<file path="src/rtl/tx_cmd_pacer.sv">
// Command byte pacer: small FIFO in front of the UART transmitter that launches one byte at a time
// and enforces an idle gap after each transmission completes before the next launch.
module tx_cmd_pacer #(
  parameter int DEPTH      = 4,
  parameter int GAP_CYCLES = 50000,
  parameter int BUSY_WAIT  = 8
) (
  input  logic                     clk,
  input  logic                     rst,
  input  logic [7:0]               cmd_in,
  input  logic                     cmd_valid,
  output logic                     cmd_ready,
  output logic [7:0]               uart_data,
  output logic                     uart_start,
  input  logic                     uart_busy,
  output logic [7:0]               prev_tx,
  output logic                     sent_pulse,
  output logic [$clog2(DEPTH):0]   fifo_count,
  output logic                     idle
);

  localparam int PTR_W   = $clog2(DEPTH);
  localparam int CNT_W   = PTR_W + 1;
  localparam int TMR_MAX = (GAP_CYCLES > BUSY_WAIT) ? GAP_CYCLES : BUSY_WAIT;
  localparam int TMR_W   = $clog2(TMR_MAX + 1);
  localparam logic [TMR_W-1:0] GAP_LAST = TMR_W'(GAP_CYCLES - 1);
  localparam logic [TMR_W-1:0] BSY_LAST = TMR_W'(BUSY_WAIT - 1);

  typedef enum logic [2:0] {
    S_IDLE,
    S_LAUNCH,
    S_WAIT_BSY,
    S_WAIT_DONE,
    S_GAP
  } state_t;

  state_t            state;
  logic [7:0]        mem [DEPTH];
  logic [PTR_W-1:0]  wr_ptr;
  logic [PTR_W-1:0]  rd_ptr;
  logic [TMR_W-1:0]  tmr;
  logic              push;
  logic              pop;

  // Ready comes from the registered count, so a full FIFO refuses a push even in the pop cycle.
  assign cmd_ready = (fifo_count < CNT_W'(DEPTH));
  assign push      = cmd_valid && cmd_ready;
  assign pop       = (state == S_LAUNCH);
  assign idle      = (fifo_count == '0) && (state == S_IDLE);

  // NOTE: the storage array has no reset; pointers and count alone define which entries are valid.
  always_ff @(posedge clk) begin
    if (push) mem[wr_ptr] <= cmd_in;
  end

  always_ff @(posedge clk) begin
    if (rst) begin
      wr_ptr     <= '0;
      rd_ptr     <= '0;
      fifo_count <= '0;
    end else begin
      if (push) wr_ptr <= wr_ptr + PTR_W'(1);
      if (pop)  rd_ptr <= rd_ptr + PTR_W'(1);
      case ({push, pop})
        2'b10:   fifo_count <= fifo_count + CNT_W'(1);
        2'b01:   fifo_count <= fifo_count - CNT_W'(1);
        default: fifo_count <= fifo_count;
      endcase
    end
  end

  always_ff @(posedge clk) begin
    if (rst) begin
      state      <= S_IDLE;
      tmr        <= '0;
      uart_start <= 1'b0;
      sent_pulse <= 1'b0;
      uart_data  <= 8'h00;
      prev_tx    <= 8'h00;
    end else begin
      // NOTE: pulses default low here; a later non-blocking assignment in the same edge wins.
      uart_start <= 1'b0;
      sent_pulse <= 1'b0;
      case (state)
        S_IDLE: begin
          if (fifo_count != '0) state <= S_LAUNCH;
        end
        S_LAUNCH: begin
          uart_data  <= mem[rd_ptr];
          prev_tx    <= mem[rd_ptr];
          uart_start <= 1'b1;
          tmr        <= '0;
          state      <= S_WAIT_BSY;
        end
        S_WAIT_BSY: begin
          // A UART that never raises busy is treated as having sent the byte after BUSY_WAIT clocks.
          if (uart_busy) begin
            state <= S_WAIT_DONE;
          end else if (tmr == BSY_LAST) begin
            sent_pulse <= 1'b1;
            tmr        <= '0;
            state      <= S_GAP;
          end else begin
            tmr <= tmr + TMR_W'(1);
          end
        end
        S_WAIT_DONE: begin
          if (!uart_busy) begin
            sent_pulse <= 1'b1;
            tmr        <= '0;
            state      <= S_GAP;
          end
        end
        S_GAP: begin
          if (tmr == GAP_LAST) state <= S_IDLE;
          else                 tmr   <= tmr + TMR_W'(1);
        end
        default: state <= S_IDLE;
      endcase
    end
  end

endmodule

</file>
<file path="config.mk">
export PLATFORM = ihp-sg13g2
export DESIGN_NAME = tx_cmd_pacer
export DESIGN_NICKNAME = d
export VERILOG_FILES = /design/src/rtl/tx_cmd_pacer.sv
export SDC_FILE = /design/constraint.sdc
export NUM_CORES = 1
export LEC_CHECK = 0
export BUFFER_PORTS_ARGS = -buffer_cell sg13g2_buf_4
export CAP_MARGIN = 20
export CELL_PAD_IN_SITES_DETAIL_PLACEMENT = 2
export CELL_PAD_IN_SITES_GLOBAL_PLACEMENT = 2
export CORE_MARGIN = 35
export CORE_UTILIZATION = 42
export CTS_CLUSTER_DIAMETER = 120
export DETAILED_ROUTE_END_ITERATION = 8
export PLACE_DENSITY = 0.88
export SLEW_MARGIN = 10
export SYNTH_ARGS = -nofsm -noshare
export SYNTH_HDL_FRONTEND = slang
export SYNTH_SLANG_ARGS = --single-unit
</file>
<file path="constraint.sdc">
create_clock -name clk -period 1.4 [get_ports clk]
set_input_delay 0.35 -clock clk [delete_from_list [all_inputs] [get_ports clk]]
set_output_delay 0.35 -clock clk [all_outputs]
set_load 0.01 [all_outputs]
</file>
<file path="ihp-sg13g2_excerpts/config.mk">
# From ihp-sg13g2/config.mk (excerpt)
# The design's config.mk overrides what is set with ?=.
export DONT_USE_CELLS += \
sg13g2_lgcp_1 \
sg13g2_sighold \
sg13g2_slgcp_1 \
sg13g2_dfrbp_2
export IO_PLACER_V ?= Metal2
export IO_PLACER_H ?= Metal3
export CORE_MARGIN ?= 17.5
export PLACE_DENSITY ?= 0.65
export MIN_ROUTING_LAYER    ?= Metal2
export MAX_ROUTING_LAYER    ?= Metal5
</file>
<file path="ihp-sg13g2_excerpts/tech.lef">
# From ihp-sg13g2/lef/sg13g2_tech.lef (excerpt)
LAYER Metal1
  TYPE ROUTING ;
  DIRECTION HORIZONTAL ;
  PITCH 0.42 ;
  WIDTH 0.16 ;
END Metal1
LAYER Metal2
  TYPE ROUTING ;
  DIRECTION VERTICAL ;
  PITCH 0.48 ;
  WIDTH 0.20 ;
END Metal2
LAYER Metal3
  TYPE ROUTING ;
  DIRECTION HORIZONTAL ;
  PITCH 0.42 ;
  WIDTH 0.20 ;
END Metal3
LAYER Metal4
  TYPE ROUTING ;
  DIRECTION VERTICAL ;
  PITCH 0.48 ;
  WIDTH 0.20 ;
END Metal4
LAYER Metal5
  TYPE ROUTING ;
  DIRECTION HORIZONTAL ;
  PITCH 0.42 ;
  WIDTH 0.20 ;
END Metal5
# From ihp-sg13g2/lef/sg13g2_stdcell.lef (excerpt)
SITE CoreSite
  CLASS CORE ;
  SIZE 0.48 BY 3.78 ;
END CoreSite
</file>
<file path="ihp-sg13g2_excerpts/setRC.tcl">
# From ihp-sg13g2/setRC.tcl (excerpt)
# kohm/um and pF/um, for estimates until the routed wires are extracted.
set_layer_rc -layer Metal2 -resistance 2.53519E-03 -capacitance 1.69121E-04
set_layer_rc -layer Metal3 -resistance 1.54329E-03 -capacitance 1.82832E-04
set_layer_rc -layer Metal4 -resistance 6.31424E-04 -capacitance 1.66454E-04
set_layer_rc -layer Metal5 -resistance 6.84051E-04 -capacitance 8.57431E-05
set_wire_rc -signal -resistance 2.07259E-03 -capacitance 1.73072E-04
set_wire_rc -clock -resistance 2.48603E-03 -capacitance 1.44812E-04
</file>
<file path="ihp-sg13g2_excerpts/cells.lib">
/* An excerpt, not the whole library; the values are those that the flow read. It holds, for a
   selection of cell families, the type with the most total area after synthesis of the first run.
   It also covers part of the worst setup path after synthesis of the first run. Delay tables are
   given for some arcs of that path. Of an arc's conditions, only those that set its delay on the
   path are kept. Further tables are examples, with their first few index points only. Other cells,
   attributes and tables are omitted. */
/* ihp-sg13g2/lib/sg13g2_stdcell_typ_1p20V_25C.lib */
library (sg13g2_stdcell_typ_1p20V_25C) {
  delay_model : table_lookup;
  capacitive_load_unit (1,pf);
  leakage_power_unit : "1pW";
  time_unit : "1ns";
  voltage_unit : "1V";
  nom_temperature : 25;
  nom_voltage : 1.2;
  operating_conditions (sg13g2_stdcell_typ_1p20V_25C) {
    process : 1;
    temperature : 25;
    voltage : 1.2;
  }
  lu_table_template (TIMING_DELAY_7x7ds1) {
    variable_1 : input_net_transition;
    variable_2 : total_output_net_capacitance;
  }
  power_lut_template (passive_POWER_7x1ds1) {
    variable_1 : input_transition_time;
  }
  cell (sg13g2_a21oi_1) {
    area : 9.072;
    cell_leakage_power : 114.477;
    pin (Y) {
      direction : "output";
      function : "!((A1*A2)+B1)";
      max_capacitance : 0.3;
    }
    pin (A1) {
      direction : "input";
      capacitance : 0.00301392;
    }
    pin (A2) {
      direction : "input";
      capacitance : 0.00304949;
    }
    pin (B1) {
      direction : "input";
      capacitance : 0.00287829;
    }
  }
  cell (sg13g2_dfrbpq_1) {
    area : 48.9888;
    cell_leakage_power : 510.516;
    pin (Q) {
      direction : "output";
      function : "IQ";
      max_capacitance : 0.3;
    }
    pin (CLK) {
      direction : "input";
      capacitance : 0.00276968;
      internal_power () {
        rise_power (passive_POWER_7x1ds1) {
          index_1 ("0.0186, 0.0966, 0.174");
          values ( \
            "0.0110468, 0.0106605, 0.0106869" \
          );
        }
      }
    }
    pin (D) {
      direction : "input";
      capacitance : 0.00141962;
    }
    pin (RESET_B) {
      direction : "input";
      capacitance : 0.00508666;
    }
    ff (IQ,IQN) {
      clear : "RESET_B'";
      clocked_on : "CLK";
      next_state : "D";
    }
  }
  cell (sg13g2_mux2_1) {
    area : 18.144;
    cell_leakage_power : 246.339;
    pin (X) {
      direction : "output";
      function : "(!S*A0)+(S*A1)";
      max_capacitance : 0.3;
      timing () {
        related_pin : "S";
        timing_sense : negative_unate;
        timing_type : combinational;
        when : "(A0 * !A1)";
        cell_fall (TIMING_DELAY_7x7ds1) {
          index_1 ("0.0186, 0.0966, 0.174, 0.3294, 0.6408, 1.263, 2.5074");
          index_2 ("0.001, 0.0234, 0.039, 0.0648, 0.108, 0.18, 0.3");
          values ( \
            "0.138607, 0.204684, 0.240811, 0.299048, 0.395457, 0.555442, 0.821987", \
            "0.171992, 0.237997, 0.274246, 0.332492, 0.428918, 0.58914, 0.855724", \
            "0.193266, 0.259153, 0.295551, 0.353757, 0.450214, 0.610351, 0.876965", \
            "0.223782, 0.289763, 0.326061, 0.384371, 0.480781, 0.640974, 0.90745", \
            "0.268417, 0.334422, 0.370815, 0.429111, 0.525507, 0.685743, 0.952196", \
            "0.330238, 0.396961, 0.433315, 0.491585, 0.588106, 0.748273, 1.01484", \
            "0.412935, 0.481315, 0.517845, 0.576458, 0.672935, 0.833431, 1.0999" \
          );
        }
      }
    }
    pin (A0) {
      direction : "input";
      capacitance : 0.00278055;
    }
    pin (A1) {
      direction : "input";
      capacitance : 0.00288461;
    }
    pin (S) {
      direction : "input";
      capacitance : 0.00505031;
    }
  }
  cell (sg13g2_nor3_2) {
    area : 16.3296;
    pin (Y) {
      direction : "output";
      function : "!(A+B+C)";
      max_capacitance : 0.6;
      timing () {
        related_pin : "C";
        timing_sense : negative_unate;
        timing_type : combinational;
        cell_rise (TIMING_DELAY_7x7ds1) {
          index_1 ("0.0186, 0.0966, 0.174, 0.3294, 0.6408, 1.263, 2.5074");
          index_2 ("0.001, 0.0468, 0.078, 0.1296, 0.216, 0.36, 0.6");
          values ( \
            "0.0462979, 0.253526, 0.390759, 0.617562, 0.997037, 1.62928, 2.68308", \
            "0.0695274, 0.282839, 0.420789, 0.648393, 1.02916, 1.66096, 2.71514", \
            "0.0837911, 0.313448, 0.451341, 0.678827, 1.05892, 1.69223, 2.74592", \
            "0.103388, 0.372808, 0.514885, 0.74282, 1.1224, 1.75539, 2.80949", \
            "0.131708, 0.469908, 0.631673, 0.872589, 1.25616, 1.88833, 2.94145", \
            "0.171893, 0.606864, 0.806901, 1.08925, 1.50625, 2.1514, 3.20189", \
            "0.229713, 0.794729, 1.05377, 1.40776, 1.91268, 2.63493, 3.73142" \
          );
        }
      }
    }
    pin (A) {
      direction : "input";
      capacitance : 0.00575969;
    }
    pin (B) {
      direction : "input";
      capacitance : 0.0057518;
    }
    pin (C) {
      direction : "input";
      capacitance : 0.00557185;
    }
  }
}
</file>
The excerpt's cells in the synthesized netlist of the first run
{"lib_cell": "dfrbpq_1", "n": 68, "area_um2": 3331.2}
{"lib_cell": "mux2_1", "n": 39, "area_um2": 707.6}
{"lib_cell": "a21oi_1", "n": 20, "area_um2": 181.4}
{"lib_cell": "nor3_2", "n": 3, "area_um2": 49.0}
{"lib_cell": "other types (33)", "n": 195, "area_um2": 2061.2}
{"lib_cell": "all cells", "n": 325, "area_um2": 6330.4}

Cell delays on the worst setup path before layout of the first run
OpenSTA, ideal clock, no wires.
{"block": "synth_path_start", "path_kind": "input to register", "input_arrival_ns": 0.3500}
{"lib_cell": "nor2b_2", "pins": "B_N->Y", "edge_in_out": "rise->rise", "input_slew_ns": 0.0000, "fanout": 5, "load_cap_pF": 0.0194, "arc_delay_ns": 0.1237}
{"lib_cell": "inv_1", "pins": "A->Y", "edge_in_out": "rise->fall", "input_slew_ns": 0.1060, "fanout": 3, "load_cap_pF": 0.0137, "arc_delay_ns": 0.0868}
{"lib_cell": "nor3_2", "pins": "C->Y", "edge_in_out": "fall->rise", "input_slew_ns": 0.0631, "fanout": 8, "load_cap_pF": 0.0408, "arc_delay_ns": 0.2425}
{"lib_cell": "mux2_1", "pins": "S->X", "edge_in_out": "rise->fall", "input_slew_ns": 0.2861, "fanout": 1, "load_cap_pF": 0.0014, "arc_delay_ns": 0.2166}
{"block": "synth_path_end", "arrival_time_ns": 1.0196, "required_time_ns": 1.2784, "slack_ns": 0.2588}

==> results.py, run 1 <==
metrics = {
    "run_status": {
        "failed_checks": "max-fanout violations",
        "status": "finished, violations left",
    },
    "pwr": {
        "peakVddDrop_v": 0.008105,
        "pwr-share-clk_pct": 20.7,
        "combPwrFrac_pct": 25.7,
        "p_leak_nw": 442.5,
        "p_sw_mw": 1.717,
        "pwr-share-seq_pct": 53.6,
        "p_int_mw": 5.388,
        "cellPowerDensity_mw_per_mm2": 907.8,
        "swShare_pct": 24.17,
    },
    "layout": {
        "post-route-util_pct": 54.57,
        "antenna_cells": 0,
        "areaGrowthSynthToFinish_pct": 23.65,
        "finalInstanceArea_mm2": 0.007827,
        "fin_nets": 460,
        "n_fill_cell": 875,
        "drive_above_1_share_pct": 16.81,
    },
    "floorplan": {
        "dieArea_mm2": 0.03716,
        "start_util_pct": 44.14,
        "pin_count": 35,
        "core_mm2": 0.01434,
        "rows": 31,
        "die_x_um": 192.8,
        "die_h_um": 192.8,
        "tap_cells": 0,
    },
    "drt": {
        "vias": 2695,
        "drc_errors": 0,
        "routed_via_density": 5.884,
        "dr.pass1.iters": 4,
        "drtAntennaViolNets": 0,
        "drt-total-wl_um": 13320,
        "avgRoutedWirePerCell_um": 29.09,
        "drt_iter0_drc": 111,
    },
    "setup_path": {
        "r2r-start": "tmr[3]$_SDFFE_PP0P_",
        "cp-end-kind": "output port",
        "path_class": "flip-flop to output port",
        "crit_required_ns": 1.05,
        "rrSetupSlack_ns": 0.12,
        "r2r-end": "tmr[14]$_SDFFE_PP0P_",
        "cp_max_fo": 7,
        "worstPathBufferInverterCount": 1,
        "critPathLaunchType": "flip-flop",
        "crit_family": "simple AND/OR/NAND/NOR gates",
        "worst_path_largest_cell_delay_ns": 0.24,
        "arrival_ns": 0.97,
        "crit_chain": "nor4_2 > and2_2 > buf_4",
        "r2r_cells": 7,
        "critPathSlowestCell": "dfrbpq_1",
    },
    "timing": {
        "finalCriticalPeriod_ns": 1.320,
        "clock_skew_ns": 0.004869,
        "final.setup.worst_slack_ns": 0.07987,
        "rsz0062_at_grt": "no",
        "min_period_over_period_pct": 94.29,
        "drv_fanout": 1,
        "hold_viol": 0,
        "clock.fmax_mhz": 757.5,
        "slew_viol_final": 0,
        "worstMarginPinSlew_ns": 0.3071,
        "finalSetupViolations": 0,
        "slew_headroom_pct": 87.75,
        "fin_hold_ws_ns": 0.2186,
        "setup_tns_ns": 0,
    },
    "logic_synthesis": {
        "postSynthCellCount": 325,
        "synth_area_leaders": "dfrbpq_1 (53%), mux2_1 (11%), mux4_1 (4.8%), a21oi_1 (2.9%), nand2_1 (2.8%)",
        "ys_seq_area_share_pct": 52.62,
        "yosysTopAreaCell": "dfrbpq_1",
        "synth_warnings": 1,
        "synth_area_per_cell_um2": 19.48,
        "synth_area_mm2": 0.006330,
        "ys_ff_latch": 68,
        "synth.top_cell.area_share_pct": 52.62,
        "synthDistinctLibCells": 37,
        "ys.flop_type": "dfrbpq_1",
    },
    "global_route": {
        "grt_max_degree": 17,
        "grt_pass1_vias": 3034,
        "grt_pass1_wl_um": 21300,
        "track_usage_pct": 5.030,
        "overflow": 0,
        "antenna_found_initial": 0,
    },
    "cts": {
        "h-tree-depth": 4,
        "clock_sinks": 68,
        "insertion_delay_ns": 0.33,
        "cts-hold-fix-buffers": 0,
        "cts.path.max_buffers": 2,
        "cts-buffers-inserted": 17,
        "path_clk_slew_ns": 0.03,
        "root_buffer": "buf_4",
        "cts_tree": "built",
    },
    "placement": {
        "dp_slack_ns": 0.06738,
        "gp_congestion": 0.4805,
        "postPlaceCellArea_mm2": 0.007337,
        "dpl.hpwl_um": 9915,
        "io_buffers": 34,
    },
    "hold_path": {
        "hp-class": "input port to flip-flop",
        "hold-path-cell-count": 2,
        "holdPathEnd": "mem[3][1]$_DFFE_PP_",
        "hold_start": "cmd_in[1]",
    },
    "job": {
        "maxCapViolations": 0,
    },
}
==> cell usage in the layout (no fill, tap or decap), types with 10 or more instances in the layout <==
| master | n |
|---|---|
| nor3_1 | 11 |
| buf_1 | 15 |
| buf_8 | 17 |
| buf_4 | 37 |
| a21oi_1 | 20 |
| o21ai_1 | 14 |
| nand3_1 | 10 |
| mux2_1 | 39 |
| nand2_1 | 24 |
| inv_1 | 23 |
| nand2b_1 | 11 |
| and2_1 | 10 |
| nor2_1 | 19 |
| dfrbpq_1 | 66 |
| tiehi | 68 |
==> metrics by stage <==
step                total power [mW]  std cells
floorplan                      4.949        392
global placement               5.541        428
detailed placement             5.637        428
CTS                            7.158        457
global route                   7.460        458
finish                         7.106        458
==> cells by family after synthesis <==
kind of cell,count (synthesis),share of synthesized area [%]
AOI/OAI and AO/OA,44,6.965
xor gates and xnor gates,8,1.834
buffers and inverters,29,3.296
DFF,68,52.62
muxes,47,15.99
other,1,0.1146
and+or+nand+nor,128,19.17
==> power groups by stage <==
stage / clock [mW] / sequential (mW) / combinational (mW)
floorplan: 0 / 3.73 / 1.22
finish: 1.47 / 3.81 / 1.83
CTS: 1.50 / 3.81 / 1.85
global route: 1.58 / 3.87 / 2.02
detailed placement: 0 / 3.83 / 1.81
global placement: 0 / 3.80 / 1.74
==> worst max path at each step <==
stage,start,endpoint,slack (ns),depth (start not counted)
4_1_cts,state[2]$_SDFFE_PP0P_,idle,0.003,4
6_report,fifo_count[1]$_SDFFE_PP0P_,idle,0.08,3
2_1_floorplan,cmd_valid,mem[0][0]$_DFFE_PP_,0.26,4
3_3_place_gp,uart_busy,tmr[13]$_SDFFE_PP0P_,0.11,6
5_1_grt,fifo_count[1]$_SDFFE_PP0P_,idle,0.002,3
3_5_place_dp,uart_busy,tmr[13]$_SDFFE_PP0P_,0.07,6
==> sequential cells by signal (all words and copies together) (netlist names), 2 cells and up <==
| register | count |
|---|---|
| mem | 32 |
| tmr | 16 |
| prev_tx | 8 |
| fifo_count | 3 |
| state | 3 |
| rd_ptr | 2 |
| wr_ptr | 2 |
==> metal layers <==
layer   wire [µm]  vias to the layer above  track usage, %
Metal1          -                     1406               -
Metal2       8324                     1258           14.01
Metal3       4843                       31           6.877
Metal4        154                        0               0
Metal5          0                        -               0
==> synth_stat cells (2+ instances only) <==
library cell,n
buf_1,14
inv_1,11
mux4_1,8
buf_4,2
dfrbpq_1,68
nor3_2,3
nand2_1,24
a21oi_1,20
a221oi_1,3
a21o_1,7
nand3_1,10
and3_1,2
nand2b_1,11
and2_1,11
or3_1,2
nand4_1,6
xnor2_1,7
or2_1,2
nand2_2,4
nor4_2,2
nor2_1,20
buf_2,2
nand3b_1,3
o21ai_1,14
nor2b_1,2
nor3_1,11
mux2_1,39
nor4_1,7
nor2_2,2
==> timing repair <==
item / CTS / global route
setup buffers: 0 / 1
pin swaps: 0 / 2
setup endpoints to repair: 1 / 2
gates cloned: 0 / 0
gates resized for setup: 3 / 3
==> layout make-up <==
| class | count | area, µm² | share of cell area, % |
|---|---|---|---|
| sequential | 68 | 3335 | 42.61 |
| multi-input combinational | 227 | 2800 | 35.77 |
| timing repair buffer | 55 | 682.2 | 8.716 |
| tie | 68 | 493.5 | 6.305 |
| clock buffer | 17 | 391.9 | 5.007 |
| clock inverter | 12 | 65.32 | 0.8345 |
| inverter | 11 | 59.88 | 0.7650 |
(Power assumes the default switching activity.)
==> inputs of run 2 (changes only) <==
--- a/config.mk
+++ b/config.mk
@@ -13,7 +13,8 @@
 export CORE_UTILIZATION = 42
 export CTS_CLUSTER_DIAMETER = 120
 export DETAILED_ROUTE_END_ITERATION = 8
-export PLACE_DENSITY = 0.88
+export PLACE_DENSITY = 0.81
+export RECOVER_POWER = 100
 export SLEW_MARGIN = 10
 export SYNTH_ARGS = -nofsm -noshare
 export SYNTH_HDL_FRONTEND = slang
==> run 2 against run 1 <==
  * The run still ends with max-fanout violations unresolved
  * Clock skew up 0.0064 ns
  * Cell count unchanged
  * Clock power about the same
  * Combinational power down 9%
  * Sequential power about the same
  * Hold slack worse by 0.0036 ns
  * Critical path depth unchanged
  * Maximum frequency down 1.9%
  * Count of clock-buffer cells in the layout unchanged
  * Non-clock buffer count unchanged
  * Register-to-register slack about the same
  * Worst setup slack worse by 0.026 ns
  * Largest power group unchanged
  * Highest routed layer unchanged
==> results.py, run 2 (synthesis results as in run 1) <==
metrics = {
    "cts": {
        "clock_sinks": 68,
        "cts_tree": "built",
        "cts.path.max_buffers": 2,
        "path_clk_slew_ns": 0.03,
        "postCtsSetupRepairBufs": 0,
        "cts_resized": 0,
        "cts-buffers-inserted": 17,
        "root_buffer": "buf_4",
        "cts-hold-fix-buffers": 0,
        "h-tree-depth": 4,
        "insertion_delay_ns": 0.34,
    },
    "timing": {
        "clock.fmax_mhz": 742.9,
        "finalSetupViolations": 0,
        "clock_skew_ns": 0.01124,
        "slew_viol_final": 0,
        "slew_headroom_pct": 88.74,
        "fin_hold_ws_ns": 0.2150,
        "hold_viol": 0,
        "drv_fanout": 1,
        "finalCriticalPeriod_ns": 1.346,
        "worstMarginPinSlew_ns": 0.2822,
        "min_period_over_period_pct": 96.15,
    },
    "setup_path": {
        "cp_max_fo": 7,
        "arrival_ns": 1.00,
        "rrSetupSlack_ns": 0.11,
        "cp-end-kind": "output port",
        "crit_required_ns": 1.05,
        "path_class": "flip-flop to output port",
        "critPathLaunchType": "flip-flop",
    },
    "global_route": {
        "grt_pass1_vias": 2948,
        "grt_max_degree": 17,
        "antenna_found_initial": 0,
        "track_usage_pct": 4.867,
        "overflow": 0,
        "grt_pass1_wl_um": 20350,
    },
    "run_status": {
        "status": "finished, violations left",
        "failed_checks": "max-fanout violations",
    },
    "pwr": {
        "cellPowerDensity_mw_per_mm2": 910.7,
        "peakVddDrop_v": 0.008932,
        "p_leak_nw": 447.5,
    },
    "layout": {
        "largest_reg_flops": 32,
        "largest_register": "mem",
        "post-route-util_pct": 53.09,
        "fin_nets": 460,
        "finalInstanceArea_mm2": 0.007615,
        "layout_common_cells": "dfrbpq_1 (68), tiehi (68), mux2_1 (39), buf_1 (38), nand2_1 (25)",
        "stdcell_count": 458,
        "areaGrowthSynthToFinish_pct": 20.29,
        "drive_above_1_share_pct": 10.04,
        "top_regs": "mem: 32 flops, tmr: 16 flops, prev_tx: 8 flops",
        "antenna_cells": 0,
        "n_fill_cell": 890,
    },
    "placement": {
        "dpl.cell_count": 429,
        "gp_congestion": 0.4724,
        "io_buffers": 34,
        "postPlaceCellArea_mm2": 0.007352,
        "dpl.hpwl_um": 9719,
    },
    "drt": {
        "dr.pass1.iters": 4,
        "avgRoutedWirePerCell_um": 28.63,
        "drc_errors": 0,
        "drtAntennaViolNets": 0,
        "drt-total-wl_um": 13110,
        "vias": 2710,
        "routed_via_density": 5.917,
        "drt_iter0_drc": 107,
    },
    "hold_path": {
        "hp-class": "input port to flip-flop",
    },
    "floorplan": {
        "tap_cells": 0,
        "pin_count": 35,
        "core_mm2": 0.01434,
        "dieArea_mm2": 0.03716,
        "rows": 31,
        "die_x_um": 192.8,
        "die_h_um": 192.8,
        "start_util_pct": 44.14,
    },
    "job": {
        "maxCapViolations": 0,
    },
}
==> run 2: report_power, final <==
group / internal (mW) / switching (mW) / total, mW
Clock: 0.887 / 0.577 / 1.46
Combinational: 0.857 / 0.802 / 1.66
Sequential: 3.51 / 0.305 / 3.81
==> run 2: final cells by class <==
cell class | instances | area, µm² | share of cell area, %
clock buffers | 17 | 391.9 | 5.147
clock inverters | 12 | 65.32 | 0.8578
inverters | 11 | 59.88 | 0.7863
multi-input cells | 227 | 2772 | 36.41
flip-flops and latches | 68 | 3331 | 43.75
tie cells | 68 | 493.5 | 6.481
repair buffers | 55 | 500.8 | 6.576
==> run 2: stage by stage <==
stage / setup TNS, ns / power, mW / worst slack, ns
after floorplan: 0 / 4.949 / 0.2588
after global placement: 0 / 5.558 / 0.08586
after detailed placement: 0 / 5.635 / 0.06430
after CTS: 0 / 7.156 / 0.01759
after global routing: -0.007691 / 7.279 / -0.007691
final: 0 / 6.935 / 0.05390
==> run 2: layer usage <==
| metal | global-route usage (%) | vias to the layer above | wire, µm |
|---|---|---|---|
| Metal5 | 0 | - | 0 |
| Metal4 | 0.04731 | 0 | 113 |
| Metal3 | 6.652 | 18 | 4811 |
| Metal2 | 13.51 | 1291 | 8189 |
| Metal1 | - | 1401 | - |
==> run 2: path summary, 6_finish.rpt <==
kind | startpoint | to | depth (start not counted)
worst max-delay path | fifo_count[0]$_SDFFE_PP0P_ | idle | 3
worst max register to register | tmr[11]$_SDFFE_PP0P_ | tmr[8]$_SDFFE_PP0P_ | 6
worst min register to register | prev_tx[0]$_SDFFE_PP0P_ | prev_tx[0]$_SDFFE_PP0P_ | 2
worst min-delay path | cmd_in[3] | mem[0][3]$_DFFE_PP_ | 2
==> run 2: critical path, cell delays in order, from the launching register on <==
cell      delay [ns]
dfrbpq_1        0.25
nor4_2          0.16
and2_1          0.14
buf_4           0.11
==> inputs of run 3 (changes only) <==
--- a/config.mk
+++ b/config.mk
@@ -10,10 +10,10 @@
 export CELL_PAD_IN_SITES_DETAIL_PLACEMENT = 2
 export CELL_PAD_IN_SITES_GLOBAL_PLACEMENT = 2
 export CORE_MARGIN = 35
-export CORE_UTILIZATION = 42
+export CORE_UTILIZATION = 45
 export CTS_CLUSTER_DIAMETER = 120
 export DETAILED_ROUTE_END_ITERATION = 8
-export PLACE_DENSITY = 0.81
+export PLACE_DENSITY = 0.86
 export RECOVER_POWER = 100
 export SLEW_MARGIN = 10
 export SYNTH_ARGS = -nofsm -noshare
==> constraint.sdc (replaced) <==
create_clock -name clk -period 1.7 [get_ports clk]
set_input_delay 0.425 -clock clk [delete_from_list [all_inputs] [get_ports clk]]
set_output_delay 0.425 -clock clk [all_outputs]
set_load 0.01 [all_outputs]
==> run 3 against run 2 <==
  * The flow still finishes with violations (max-fanout violations)
  * Cell area decreased by 1.3%
  * Die area decreased by 4.3%
  * Hold slack improved by 0.083 ns
  * Total power decreased by 18%
  * First-iteration DRC count increased by 0.93%
  * Via count decreased by 1.9%
==> results.py, run 3 (synthesis results as in run 1) <==
metrics = {
    "global_route": {
        "grt_max_degree": 17,
        "antenna_found_initial": 0,
        "track_usage_pct": 5.239,
        "grt_pass1_vias": 2915,
        "overflow": 0,
        "grt_pass1_wl_um": 21200,
    },
    "layout": {
        "largest_reg_flops": 32,
        "multi_input_area_mm2": 0.002736,
        "antenna_cells": 0,
        "ff_latch_area_mm2": 0.003331,
        "areaGrowthSynthToFinish_pct": 18.72,
        "largest_register": "mem",
        "finalInstanceArea_mm2": 0.007515,
        "drive_above_1_share_pct": 7.947,
        "layout_common_cells": "dfrbpq_1 (68), tiehi (68), mux2_1 (39), buf_1 (39), nand2_1 (24)",
        "n_fill_cell": 822,
        "fin_nets": 455,
        "top_regs": "mem: 32 flops, tmr: 16 flops, prev_tx: 8 flops",
    },
    "drt": {
        "drc_errors": 0,
        "dr_wl_metal4_um": 270,
        "drt_iter0_drc": 108,
        "routed_via_density": 5.868,
        "vias": 2658,
        "wl_metal3_um": 4835,
        "drtAntennaViolNets": 0,
        "drt-total-wl_um": 13780,
        "wl_metal2_um": 8673,
        "avgRoutedWirePerCell_um": 30.42,
        "dr.pass1.iters": 4,
    },
    "setup_path": {
        "path_class": "flip-flop to flip-flop",
        "arrival_ns": 1.84,
        "cp-end-kind": "flip-flop",
        "crit_required_ns": 1.91,
        "r2r_cells": 5,
        "critPathLaunchType": "flip-flop",
        "cp_max_fo": 6,
    },
    "floorplan": {
        "tap_cells": 0,
        "rows": 30,
        "die_x_um": 188.6,
        "core_mm2": 0.01344,
        "die_h_um": 188.6,
        "pin_count": 35,
        "dieArea_mm2": 0.03557,
        "start_util_pct": 47.09,
    },
    "hold_path": {
        "hp-class": "input port to flip-flop",
        "hold-path-cell-count": 2,
    },
    "cts": {
        "cts-buffers-inserted": 17,
        "root_buffer": "buf_4",
        "cts_resized": 0,
        "cts_tree": "built",
        "clock_sinks": 68,
        "postCtsSetupRepairBufs": 0,
        "cts-hold-fix-buffers": 0,
        "cts.path.max_buffers": 2,
        "path_clk_slew_ns": 0.03,
        "insertion_delay_ns": 0.33,
        "h-tree-depth": 4,
    },
    "job": {
        "maxCapViolations": 0,
    },
    "run_status": {
        "status": "finished, violations left",
        "failed_checks": "max-fanout violations",
    },
    "timing": {
        "clock_skew_ns": 0.004907,
        "slew_headroom_pct": 75.37,
        "min_period_over_period_pct": 95.77,
        "finalSetupViolations": 0,
        "slew_viol_final": 0,
        "setup_tns_ns": 0,
        "hold_viol": 0,
        "worstMarginPinSlew_ns": 0.6175,
        "clock.fmax_mhz": 614.2,
        "drv_fanout": 1,
        "finalCriticalPeriod_ns": 1.628,
        "rsz0062_at_grt": "no",
    },
    "pwr": {
        "cellPowerDensity_mw_per_mm2": 757.9,
        "peakVddDrop_v": 0.009064,
        "p_leak_nw": 396.9,
    },
    "placement": {
        "postPlaceCellArea_mm2": 0.007281,
        "dpl.hpwl_um": 10390,
        "io_buffers": 34,
        "gp_congestion": 0.4824,
    },
}
[run 3: cell types whose count changed in the layout (fill, tap and decap cells not counted), sizes merged]
cell	change
buf	-5
[run 3: worst max-delay path, stage by stage, from the launching register on]
cell      delay, ns
dfrbpq_1       0.23
nor4_1         0.27
nand2_2        0.12
nor4_1         0.54
nor3_1         0.19
mux2_1         0.17
[run 3: final timing paths]
path / startpoint / endpoint / slack [ns]
max: tmr[10]$_SDFFE_PP0P_ / tmr[7]$_SDFFE_PP0P_ / 0.07
min: cmd_in[0] / mem[1][0]$_DFFE_PP_ / 0.30
max reg2reg: tmr[10]$_SDFFE_PP0P_ / tmr[7]$_SDFFE_PP0P_ / 0.07
min reg2reg: prev_tx[6]$_SDFFE_PP0P_ / prev_tx[6]$_SDFFE_PP0P_ / 0.32
[run 3: final cells by class]
class / count / share of cell area, %
flip-flops and latches: 68 / 44.33
multi-input cells: 227 / 36.41
tie cells: 68 / 6.567
repair buffers: 50 / 5.818
clock buffers: 17 / 5.215
clock inverters: 12 / 0.8691
inverters: 11 / 0.7967
[run 3: through the flow]
step	hold WS (ns)	cells	setup WS, ns	util [%]	power, mW
2_1_floorplan	0.2970	392	0.4838	-	4.076
3_3_place_gp	0.3080	424	0.2587	54.16	4.559
3_5_place_dp	0.3114	424	0.2406	54.16	4.645
4_1_cts	0.2843	453	0.1340	57.56	5.885
5_1_grt	0.2650	453	0.02944	55.90	5.974
6_report	0.2980	453	0.07193	55.90	5.696
[run 3: power breakdown]
| group | switching (mW) | internal [mW] | total, mW |
|---|---|---|---|
| sequential | 0.282 | 2.89 | 3.17 |
| combinational | 0.637 | 0.681 | 1.32 |
| clock | 0.478 | 0.729 | 1.21 |
| total | 1.40 | 4.30 | 5.70 |
[run 3: per-layer routing]
layer | global-route usage [%] | vias to the layer above | part of all wire, %
Metal1 | - | 1390 | -
Metal2 | 15.14 | 1231 | 63
Metal3 | 6.697 | 35 | 35
Metal4 | 0 | 2 | 2.0
Metal5 | 0 | - | 0.0073
